## config.mk

```make
export PLATFORM = asap7
export DESIGN_NAME = sipo_frame_arbiter
export DESIGN_NICKNAME = d
export VERILOG_FILES = /design/src/rtl/sipo_frame_arbiter.sv
export SDC_FILE = /design/constraint.sdc
export NUM_CORES = 1
export LEC_CHECK = 0
export BUFFER_PORTS_ARGS = -buffer_cell BUFx2_ASAP7_75t_R
export CELL_PAD_IN_SITES_DETAIL_PLACEMENT = 0
export CELL_PAD_IN_SITES_GLOBAL_PLACEMENT = 1
export CORE_MARGIN = 0.75
export CORE_UTILIZATION = 39
export CORNER = BC
export DETAILED_ROUTE_END_ITERATION = 8
export PLACE_DENSITY_LB_ADDON = 0.05
export SLEW_MARGIN = 20
export SYNTH_ARGS = -nofsm -noshare
export SYNTH_HDL_FRONTEND = slang
export SYNTH_SLANG_ARGS = --single-unit
```

## constraint.sdc

```tcl
# times in ps, capacitances in fF
create_clock -name clk -period 170 [get_ports clk]
set_input_delay 25.5 -clock clk [delete_from_list [all_inputs] [get_ports clk]]
set_output_delay 25.5 -clock clk [all_outputs]
set_load 2 [all_outputs]
```

## src/rtl/sipo_frame_arbiter.sv

```systemverilog
// Round-robin arbiter that lends one serial-in/parallel-out shifter to NUM_REQ
// serial requesters and presents each assembled word on a valid/ready port.
module sipo_frame_arbiter #(
  parameter int DATA_WIDTH = 16,
  parameter int NUM_REQ    = 4,
  parameter int SRC_W      = $clog2(NUM_REQ)
) (
  input  logic                  clk,
  input  logic                  resetn,
  input  logic [NUM_REQ-1:0]    req,
  input  logic [NUM_REQ-1:0]    din,
  output logic [NUM_REQ-1:0]    grant,
  output logic [DATA_WIDTH-1:0] dout,
  output logic                  dout_valid,
  output logic [SRC_W-1:0]      dout_src,
  input  logic                  dout_ready
);

  localparam int CNT_W = $clog2(DATA_WIDTH);
  localparam logic [CNT_W-1:0] CNT_LAST = CNT_W'(DATA_WIDTH - 1);

  typedef enum logic [1:0] {
    IDLE  = 2'd0,
    SHIFT = 2'd1,
    HOLD  = 2'd2
  } state_t;

  state_t                r_state;
  logic [SRC_W-1:0]      r_src;
  logic [SRC_W-1:0]      r_ptr;
  logic [CNT_W-1:0]      r_cnt;
  logic [DATA_WIDTH-1:0] r_shift;

  state_t                w_state_nxt;
  logic [SRC_W-1:0]      w_src_nxt;
  logic [SRC_W-1:0]      w_ptr_nxt;
  logic [CNT_W-1:0]      w_cnt_nxt;
  logic [DATA_WIDTH-1:0] w_shift_nxt;
  logic [SRC_W-1:0]      w_pick;
  logic                  w_bit;

  // Descending scan so the last hit is the requester closest to the pointer.
  function automatic logic [SRC_W-1:0] rr_pick(input logic [NUM_REQ-1:0] r,
                                               input logic [SRC_W-1:0]   p);
    logic [SRC_W-1:0] pick;
    int               idx;
    pick = p;
    for (int i = NUM_REQ - 1; i >= 0; i--) begin
      idx = (int'(p) + i) % NUM_REQ;
      if (r[idx]) pick = SRC_W'(idx);
    end
    return pick;
  endfunction

  function automatic logic [SRC_W-1:0] inc_wrap(input logic [SRC_W-1:0] s);
    if (int'(s) == NUM_REQ - 1) return '0;
    return s + 1'b1;
  endfunction

  assign w_pick = rr_pick(req, r_ptr);
  assign w_bit  = din[r_src];

  always_ff @(posedge clk or negedge resetn) begin
    if (!resetn) begin
      r_state <= IDLE;
      r_src   <= '0;
      r_ptr   <= '0;
      r_cnt   <= '0;
      r_shift <= '0;
    end else begin
      r_state <= w_state_nxt;
      r_src   <= w_src_nxt;
      r_ptr   <= w_ptr_nxt;
      r_cnt   <= w_cnt_nxt;
      r_shift <= w_shift_nxt;
    end
  end

  always_comb begin
    w_state_nxt = r_state;
    w_src_nxt   = r_src;
    w_ptr_nxt   = r_ptr;
    w_cnt_nxt   = r_cnt;
    w_shift_nxt = r_shift;
    case (r_state)
      IDLE: begin
        w_cnt_nxt   = '0;
        w_shift_nxt = '0;
        if (|req) begin
          w_state_nxt = SHIFT;
          w_src_nxt   = w_pick;
        end
      end
      SHIFT: begin
        if (!req[r_src]) begin
          // Abort: drop the partial word and move the pointer past this source.
          w_state_nxt = IDLE;
          w_cnt_nxt   = '0;
          w_shift_nxt = '0;
          w_ptr_nxt   = inc_wrap(r_src);
        end else begin
          w_shift_nxt = {r_shift[DATA_WIDTH-2:0], w_bit};
          if (r_cnt == CNT_LAST) begin
            w_state_nxt = HOLD;
          end else begin
            w_cnt_nxt = r_cnt + 1'b1;
          end
        end
      end
      HOLD: begin
        if (dout_ready) begin
          w_state_nxt = IDLE;
          w_ptr_nxt   = inc_wrap(r_src);
        end
      end
      default: begin
        w_state_nxt = IDLE;
      end
    endcase
  end

  assign grant      = (r_state == SHIFT) ? (NUM_REQ'(1) << r_src) : '0;
  assign dout       = r_shift;
  assign dout_valid = (r_state == HOLD);
  assign dout_src   = r_src;

endmodule

```

# Word level (Yosys, flattened, before mapping)
# Index checks and enable logic that the tools add are counted.
# totals
ff_bits,26
inputBits,11
output_inout_bits,23
word_cells,80
# op_classes
add_sub_neg,5
order_cmp,5
eq_ne,9
shift,1
mux,41
bitwise,3
reduce_logical,11
# ops
op,n
case mux 16 bit (2 select lines),1
2-to-1 mux 2 bit,13
2-to-1 mux 16 bit,1
2-to-1 mux 1 bit,14
binary-select mux 1 bit (select 2 bit),6
less-than comparator 3 x 4 -> 1 bit (second input constant),3
2-to-1 mux 4 bit,3
case mux 4 bit (2 select lines),1
less-than comparator 2 x 3 -> 1 bit (second input constant),2
inequality test 3 bit (second input constant),2
case mux 2 bit (3 select lines),1
AND reduction 3 bit,2
OR reduction 2 bit,3
adder 2 x 1 -> 2 bit (second input constant),2
adder 2 bit (second input constant),2
adder 4 x 1 -> 4 bit (second input constant),1
== test 2 x 1 -> 1 bit (second input constant),2
== test 4 bit (second input constant),1
inequality test 2 bit (second input constant),2
case mux 2 bit (2 select lines),1
AND reduction 2 bit,2
nonzero test 2 bit,2
OR reduction 4 bit,1
left shift 1 x 2 -> 4 bit (first input constant),1
other kinds (4),6

# Longest topological paths before layout
# Gate-level depths: netlist (run 1).
# depth
ltp_word,10
depth_mapped,8
ltp_nobuf,5

# Least setup slack after synthesis (run 1)
# No wires, ideal clock.
# synth_timing
kind,register to register
startpoint,register r_src[1] (netlist: dout_src[1])
endpoint,register r_cnt[1]
setup_ps,15.4
arrival_time_ps,174.8
required_time_ps,154.6
setup_slack_ps,-20.2
path_stages_with_launch,6
path_buffers,1
synth_period_minus_slack_ps,190.2
cell_sequence,DFFASRHQNx1 -> OA211x2 -> OR3x1 -> BUFx6f -> OR4x1 -> OAI21x1
# synth_via
elab_chain_cells,4
word_cells_on_any_way,6
classes_between,eq/ne: 1; mux: 4; reduce/logical: 1
# synth_rtl
item,line,text
from (decl),29,logic [SRC_W-1:0] r_src;
from (signal assigned),72,r_src <= w_src_nxt;
binary-select mux 1 bit (select 2 bit) *,95,if (!req[r_src]) begin
2-to-1 mux 1 bit (implied by the code) *,95,
2-to-1 mux 4 bit / inequality test 3 bit (equally long branches),n/a,
case mux 4 bit (2 select lines) / AND reduction 2 bit (equally long branches),n/a,
to (signal assigned),74,r_cnt <= w_cnt_nxt;
to (decl),31,logic [CNT_W-1:0] r_cnt;
# Mark *: on every way between the ends. The rest lies on a longest branch, timed or not. The select of a mux whose other input is x is not followed.
# A chain may end at the register's enable or synchronous reset.

# Worst setup path in the final report (run 1)
# layout_timing
startpoint,register r_src[0] (netlist: dout_src[0])
endpoint,register r_cnt[1]
# The elaborated chain is that of the path after synthesis.

==> results.txt, run 1 <==
status -> finished with violations
failing checks -> setup timing
CTS buffer count -> 3
Avg WL per Cell -> 1.502 um
# DRC -> 0
Hold Crit Class -> primary input to flop
r2r startpoint -> dout_src[0]
Post-Syn Instances -> 133
max_slew headroom -> 0.7272
Max Clk Rate -> 5341 MHz
clock root cell -> BUFx2
DRT iter0 DRCs -> 21
crit path DAT -> 211 ps
# IOs -> 34
syn_area_per_cell -> 0.1507 um2
first-pass GRT wire length -> 656 um
ANT cells -> 0
Min-Delay Path Depth -> 3
Final min period -> 187.2 ps
number of routed nets with antenna violations -> 0
die area -> 75.15 um2
Die W -> 8.669 um
warnings from Yosys -> 1
crit path capture type -> flop
H-Tree Depth -> 1
Reg2Reg Depth -> 7
leading area contributor after synthesis -> DFFASRHQNx1
most frequent cells in the layout -> BUFx2 (33), INVx1 (26), DFFASRHQNx1 (26), TIEHIx1 (26), BUFx3 (24)
worst reg2reg setup slack -> -17 ps
via count -> 1,503
r2r endpoint -> r_cnt[1]
Hold Path Sink -> r_state[1]
flops & latches, synth -> 26
Reg clk slew, reported paths -> 31 ps
Final Wtd Congestion -> 0.5139
total core area -> 50.04 um2
Clock Tree Buf Depth -> 2
CP Launch Type -> flop
pin count of the biggest net entering global routing -> 27
Cell Area, Synth -> 20.05 um2
nets@finish -> 228
# clock sinks -> 26
fin util -> 0.5513
Clock Skew -> 3.257 ps
Post-synth ARST share -> 1.000
DIE HEIGHT -> 8.669 um
top-area cell type share of the netlist area -> 0.4916
dominant synthesized flop cell -> DFFASRHQNx1
initial core utilization -> 0.4006
CP max FO -> 8
PwrDens -> 33,710 nW/um2
vias in the first global route -> 1,461
Routed WL -> 401 um
most common cell after layout, fill and taps aside -> BUFx2
CP Data Required Time -> 194 ps
Hold Slack -> 6.990 ps
dominant cells by area after synthesis -> DFFASRHQNx1 (49%), AO22x2 (6.5%), INVx1 (6.1%)
# setup viols final -> 27
Fin. Hold Viols -> 0
final worst slack -> -17.22 ps
Max-Cap Viols -> 0
GR Overflow Total -> 0
maximum VDD drop -> 6293 uV
Final Total Pwr -> 930.0 uW
FP Rows -> 26
Via density -> 5.629
post-synthesis cell type count -> 27
Leakage -> 0.01375 uW
sequential fraction of the synthesis area -> 0.4916
HP Start -> dout_ready
part of the cycle the worst path needs -> 1.101
CTS tree -> done
layout cell share with drive strength beyond 1 -> 0.4326
WS Path Type -> flop to flop
worst slew pin tran -> 87.29 ps
Detailed Place HPWL -> 298.2 um
RSZ-0062 raised after global routing -> yes
P&R area growth vs syn -> 37.60%
drt first pass iters -> 3
clock insertion delay at the later pin of the skew report -> 37 ps
max-slew violations -> 0
# port buffers -> 33
total track usage -> 0.06767
-- how the worst max path moves through the flow --
stage | start | end | slack, ps
5_1_grt | dout_src[0] | grant[1] | -23
4_1_cts | dout_src[0] | r_cnt[1] | -15
3_5_place_dp | dout_src[0] | r_cnt[1] | -14
2_1_floorplan | dout_src[1] | r_cnt[1] | -19
6_report | dout_src[0] | r_cnt[1] | -17
3_3_place_gp | dout_src[0] | r_cnt[1] | -10
-- cells by family (layout without fill, tap and decap cells) --
family / after synthesis / in the layout / synth area share
AOI/OAI and AO/OA: 44 / 44 / 0.2771
buffers and inverters: 36 / 93 / 0.1076
DFF: 26 / 26 / 0.4916
and+or+nand+nor: 25 / 25 / 0.1135
other: 1 / 26 / 0.002182
xor gates and xnor gates: 1 / 1 / 0.008000
-- metal layers --
layer / wire length [um] / global-route usage / part of all wire
M2: 150 / 0.1436 / 0.37
M6: 0 / 0 / 0
M5: 15 / 0.02330 / 0.037
M7: 0 / 0 / 0
M4: 24 / 0.02001 / 0.060
M3: 210 / 0.1410 / 0.52
-- cell usage after synthesis (all sizes together) (4+ instances only) --
cell type  number
OA211           6
BUF             6
AO22           16
AND3            5
DFFASRHQN      26
OR4             4
OAI21           6
NAND2           7
AO21            5
INV            30
-- power breakdown --
| group | switching [uW] | internal [uW] |
|---|---|---|
| sequential | 34.8 | 208 |
| combinational | 275 | 321 |
| clock | 66.9 | 24.4 |
-- cell type report --
class,count,area [um2]
multi-input cells,70,8.223
inverters,30,1.473
fillers,294,22.45
well taps,52,1.516
flip-flops and latches,26,9.856
tie cells,26,1.137
clock buffers,3,0.2187
repair buffers,60,5.161
-- timing repair --
| action | 4_1_cts | 5_1_grt |
|---|---|---|
| hold buffers | 2 | 0 |
| setup endpoints to repair | 25 | 29 |
| hold endpoints to repair | 23 | 0 |
| pin swaps | 3 | 3 |
| setup buffers | 6 | 4 |
| resized for setup | 3 | 15 |
-- registers in the layout, indices dropped and copies added (netlist names) --
name,count
dout,16
r_cnt,4
dout_src,2
r_ptr,2
r_state,2
-- worst max-delay path, cell delays in order (launching register included) --
cell         delay (ps)
DFFASRHQNx1          50
BUFx6f               18
NAND2x2               6
OA211x2              26
OR3x1                23
BUFx6f               17
OR4x1                27
OAI21x1               7
-- through the flow --
stage	instance area [um2]	worst slack [ps]	TNS [ps]	cells
floorplan	21.14	-18.54	-245.9	158
global placement	25.72	-9.658	-34.64	252
detailed placement	25.72	-14.26	-104.4	252
CTS	26.75	-15.16	-229.2	263
global route	27.59	-23.22	-427.0	267
finish	27.59	-17.22	-274.1	267
Note: power is estimated with default switching activity, not from simulation.
==> run 2: changes to the inputs <==
--- a/config.mk
+++ b/config.mk
@@ -9,7 +9,7 @@
 export CELL_PAD_IN_SITES_DETAIL_PLACEMENT = 0
 export CELL_PAD_IN_SITES_GLOBAL_PLACEMENT = 1
 export CORE_MARGIN = 0.75
-export CORE_UTILIZATION = 39
+export CORE_UTILIZATION = 43
 export CORNER = BC
 export DETAILED_ROUTE_END_ITERATION = 8
 export PLACE_DENSITY_LB_ADDON = 0.05
==> constraint.sdc (replaced) <==
# times in ps, capacitances in fF
create_clock -name clk -period 185 [get_ports clk]
set_input_delay 27.75 -clock clk [delete_from_list [all_inputs] [get_ports clk]]
set_output_delay 27.75 -clock clk [all_outputs]
set_load 2 [all_outputs]
==> run 2 against run 1 <==
Net effect:
- utilization increased by 2.6 points
- first-iteration DRC count unchanged
- largest cell class unchanged
- critical endpoint unchanged
- non-clock buffer count decreased by 9
- the flow still finishes with violations (setup timing)
- fmax decreased by 0.32%
- via count increased by 2.7%
- sequential power decreased by 8%
- design area decreased by 4.0%
- clock skew decreased by 0.28 ps
- combinational power decreased by 19%
- cell count decreased by 3.7%
- total power decreased by 14%
==> results.txt, run 2 (synthesis gave the netlist of run 1 again) <==
Leakage -> 0.01271 uW
Max-Cap Viols -> 0
max-slew violations -> 0
initial core utilization -> 0.4365
vias in the first global route -> 1,471
FP Rows -> 25
Fin. Hold Viols -> 0
crit path DAT -> 213 ps
PwrDens -> 30,150 nW/um2
clock root cell -> BUFx2
Max Clk Rate -> 5324 MHz
Clock Skew -> 2.980 ps
DRT iter0 DRCs -> 21
via count -> 1,544
CP Launch Type -> flop
WS Path Type -> flop to flop
CP max FO -> 8
total track usage -> 0.07646
Final min period -> 187.8 ps
DRT M2 WL -> 149 um
Routed WL -> 398 um
total core area -> 45.93 um2
most frequent cells in the layout -> BUFx2 (35), INVx1 (26), DFFASRHQNx1 (26), TIEHIx1 (26), BUFx3 (17)
# port buffers -> 33
nets@finish -> 219
# IOs -> 34
DIE HEIGHT -> 8.328 um
CP Data Required Time -> 210 ps
Flop pwr share -> 0.281
# clock sinks -> 26
combinational power share -> 0.604
Detailed Place HPWL -> 288.5 um
Reg clk slew, reported paths -> 34 ps
Hold Crit Class -> primary input to async pin
GR Overflow Total -> 0
failing checks -> setup timing
CTS buffer count -> 3
crit path capture type -> flop
# setup viols final -> 2
Die W -> 8.328 um
worst slew pin tran -> 82.77 ps
Final Total Pwr -> 798.6 uW
Clk pwr share -> 0.116
status -> finished with violations
RSZ-0062 raised after global routing -> yes
Via density -> 6.008
max_slew headroom -> 0.7414
layout cell share with drive strength beyond 1 -> 0.4058
pin count of the biggest net entering global routing -> 27
P&R area growth vs syn -> 32.15%
final worst slack -> -2.833 ps
H-Tree Depth -> 1
Psw -> 338.5 uW
wire length on M4 -> 29 um
most common cell after layout, fill and taps aside -> BUFx2
max reg flops -> 16
part of the cycle the worst path needs -> 1.015
# DRC -> 0
Sw Share -> 0.4239
M3 Wirelength -> 206 um
Avg WL per Cell -> 1.549 um
Final Wtd Congestion -> 0.5126
clock insertion delay at the later pin of the skew report -> 37 ps
first-pass GRT wire length -> 674 um
ANT cells -> 0
Hold Slack -> 9.030 ps
drt first pass iters -> 2
maximum VDD drop -> 5889 uV
Pint -> 460.1 uW
die area -> 69.36 um2
# fillers -> 277
CTS tree -> done
pre-CTS setup slack -> 0.8610 ps
Clock Tree Buf Depth -> 2
number of routed nets with antenna violations -> 0
## run 2: cell count changes in the layout (fill, tap and decap cells not counted)
| cell | previous run | this run |
|---|---|---|
| NAND2x2 | 2 | 1 |
| BUFx3 | 24 | 17 |
| BUFx2 | 33 | 35 |
| NAND2x1 | 5 | 6 |
| INVx3 | 0 | 1 |
| BUFx6f | 6 | 2 |
## run 2: stage by stage
step	TNS [ps]	instances	cell area, um2	utilization
after floorplan	-29.58	158	21.14	-
after global placement	0	242	24.96	0.5435
after detailed placement	0	242	24.96	0.5435
after CTS	-3.669	255	26.20	0.5705
after global routing	-53.97	257	26.49	0.5768
final	-5.026	257	26.49	0.5768
## run 2: critical path: stages (launching register included)
cell,delay [ps]
DFFASRHQNx1,48
BUFx3,18
INVx5,6
OA211x2,28
OR3x1,23
BUFx6f,17
OR4x1,27
OAI21x1,6
## run 2: repair_timing
item | CTS | global route
pin swaps | 3 | 4
gates resized for setup | 4 | 5
setup endpoints to repair | 7 | 21
hold endpoints to repair | 19 | 0
hold buffers | 2 | 0
setup buffers | 7 | 2
## run 2: final timing paths
check | slack (ps) | end | start | cells past startpoint
worst min-delay path | 9 | dout[2] | resetn | 2
worst max register to register | -3 | r_cnt[1] | dout_src[1] | 7
max in group asynchronous | 157 | r_ptr[1] | resetn | 2
min in group clk | 9 | r_state[1] | dout_ready | 3
worst min register to register | 39 | dout[0] | dout[0] | 1
worst max-delay path | -3 | r_cnt[1] | dout_src[1] | 7
## run 2: power by group through the flow
| stage | clock network, uW | registers, uW | logic, uW |
|---|---|---|---|
| after detailed placement | 0 | 240 | 406 |
| after global placement | 0 | 239 | 403 |
| after floorplan | 0 | 242 | 348 |
| after global routing | 100 | 227 | 502 |
| final | 92.6 | 224 | 482 |
| after CTS | 93.5 | 223 | 458 |
## run 2: area by class of cell
class	count	area (um2)	area share
Tap cell	50	1.458	0.05504
Inverter	30	1.473	0.05559
Timing Repair Buffer	51	4.112	0.1552
Sequential cell	26	9.856	0.3720
Clock buffer	3	0.2187	0.008255
Tie cell	26	1.137	0.04293
Clock inverter	1	0.07290	0.002752
Multi-Input combinational cell	70	8.165	0.3082
## run 2: routing by layer
layer	GRT usage	vias up	share of wire
M6	0	0	0
M1	-	576	-
M4	0.02182	18	0.073
M7	0	-	0
M2	0.1625	872	0.37
M3	0.1645	78	0.52
M5	0.02229	0	0.033
==> run 3: changes to the inputs <==
--- a/config.mk
+++ b/config.mk
@@ -12,7 +12,9 @@
 export CORE_UTILIZATION = 43
 export CORNER = BC
 export DETAILED_ROUTE_END_ITERATION = 8
-export PLACE_DENSITY_LB_ADDON = 0.05
+export HOLD_SLACK_MARGIN = 3.0
+export PLACE_DENSITY = 0.88
+export SETUP_SLACK_MARGIN = 40.0
 export SLEW_MARGIN = 20
 export SYNTH_ARGS = -nofsm -noshare
 export SYNTH_HDL_FRONTEND = slang
==> run 3 against run 2 <==
Net effect:
- the flow still finishes with violations (setup timing)
- clock skew rose by 1.2 ps
- utilization rose by 8.2 points
- setup slack got worse by 2.6 ps
- highest routed layer unchanged
==> results.txt, run 3 (synthesis gave the netlist of run 1 again) <==
status -> finished with violations
failing checks -> setup timing
P&R area growth vs syn -> 50.99%
Clk pwr share -> 0.097
die area -> 69.36 um2
Reg clk slew, reported paths -> 35 ps
WS Path Type -> flop to flop
# DRC -> 0
max-slew violations -> 0
CTS buffer count -> 3
PwrDens -> 31,980 nW/um2
max_slew headroom -> 0.7276
max reg flops -> 16
GR Overflow Total -> 0
# clock sinks -> 26
RSZ-0062 raised after global routing -> yes
Die W -> 8.328 um
Routed WL -> 447 um
Hold Crit Class -> primary input to async pin
Max Clk Rate -> 5251 MHz
Via density -> 5.840
critical path startpoint -> dout_src[0]
Final Wtd Congestion -> 0.5008
Max-Cap Viols -> 0
most common cell after layout, fill and taps aside -> BUFx3
CP max FO -> 8
worst reg2reg setup slack -> -5 ps
crit path capture type -> flop
final worst slack -> -5.426 ps
Psw -> 387.4 uW
pin count of the biggest net entering global routing -> 27
combinational power share -> 0.671
most frequent cells in the layout -> BUFx3 (41), BUFx2 (29), DFFASRHQNx1 (26), TIEHIx1 (26), INVx1 (17)
part of the cycle the worst path needs -> 1.029
first-pass GRT wire length -> 689 um
DIE HEIGHT -> 8.328 um
Reg2Reg Depth -> 7
Fin. Hold Viols -> 0
number of routed nets with antenna violations -> 0
ANT cells -> 0
Detailed Place HPWL -> 277 um
Final Total Pwr -> 968.0 uW
via count -> 1,676
CP Data Required Time -> 211 ps
r2r startpoint -> dout_src[0]
vias in the first global route -> 1,594
CTS tree -> done
layout cell share with drive strength beyond 1 -> 0.5527
Clock Skew -> 4.227 ps
Leakage -> 0.01759 uW
Critical Path Sink -> dout[4]
# IOs -> 34
clock root cell -> BUFx2
Sw Share -> 0.4002
Avg WL per Cell -> 1.557 um
drt first pass iters -> 3
# setup viols final -> 22
Flop pwr share -> 0.232
Final min period -> 190.4 ps
total core area -> 45.93 um2
clock insertion delay at the later pin of the skew report -> 39 ps
r2r endpoint -> dout[4]
initial core utilization -> 0.4365
crit path DAT -> 216 ps
total track usage -> 0.08029
CP Launch Type -> flop
nets@finish -> 249
# port buffers -> 33
Pint -> 580.6 uW
H-Tree Depth -> 1
DRT iter0 DRCs -> 25
maximum VDD drop -> 6347 uV
worst slew pin tran -> 87.15 ps
Clock Tree Buf Depth -> 2
pre-CTS setup slack -> 0.5813 ps
FP Rows -> 25
## run 3: what timing repair did
item                       CTS  global route
setup endpoints to repair   33            43
hold buffers                 2             0
setup buffers               21            13
pin swaps                   11             7
resized for setup           35            16
cloned                       1             0
hold endpoints to repair    27             0
## run 3: power groups by stage
| stage | registers [uW] | logic [uW] | clock network (uW) |
|---|---|---|---|
| detailed placement | 246 | 415 | 0 |
| CTS | 223 | 615 | 94.7 |
| global placement | 243 | 412 | 0 |
| floorplan | 242 | 349 | 0 |
| global route | 226 | 670 | 102 |
| finish | 225 | 649 | 94.1 |
## run 3: layer usage
layer	wire length, um	vias to the layer above	GRT usage
M7	0	-	0
M3	234	99	0.1767
M5	18	0	0.03248
M6	0	0	0
M1	-	636	-
M2	156	912	0.1641
M4	37	29	0.01576
## run 3: how the worst min path moves through the flow
| stage | from | end | slack, ps |
|---|---|---|---|
| 2_1_floorplan | resetn | dout[0] | 11 |
| 3_3_place_gp | dout[0] | dout[0] | 38 |
| 3_5_place_dp | dout[0] | dout[0] | 39 |
| 4_1_cts | dout_ready | r_state[1] | 7 |
| 5_1_grt | dout_ready | r_state[1] | 6 |
| 6_report | resetn | dout[1] | 6 |
## run 3: through the flow
stage | cell area [um2] | setup TNS [ps] | instances | utilization | hold WS (ps)
floorplan | 21.16 | -27.85 | 158 | - | 10.85
CTS | 28.65 | -24.32 | 274 | 0.6238 | 6.544
global route | 30.27 | -158.5 | 287 | 0.6590 | 5.652
global placement | 25.37 | 0 | 246 | 0.5524 | 38.28
detailed placement | 25.37 | 0 | 246 | 0.5524 | 39.35
finish | 30.27 | -79.91 | 287 | 0.6590 | 5.574
## run 3: area by class of cell
cell class / instances / area (um2)
tie: 26 / 1.137
multi-input combinational: 70 / 8.384
fill: 242 / 15.66
clock buffer: 3 / 0.2187
tap: 50 / 1.458
timing repair buffer: 80 / 7.377
clock inverter: 1 / 0.07290
sequential: 26 / 9.856
inverter: 30 / 1.648
timing repair inverter: 1 / 0.1166
## run 3: critical path, cell delays in order (launching register included)
cell,delay [ps]
DFFASRHQNx1,53
BUFx3,18
NAND2x1,6
OA211x2,26
OR3x2,31
BUFx6f,19
INVx6,8
AO22x2,15
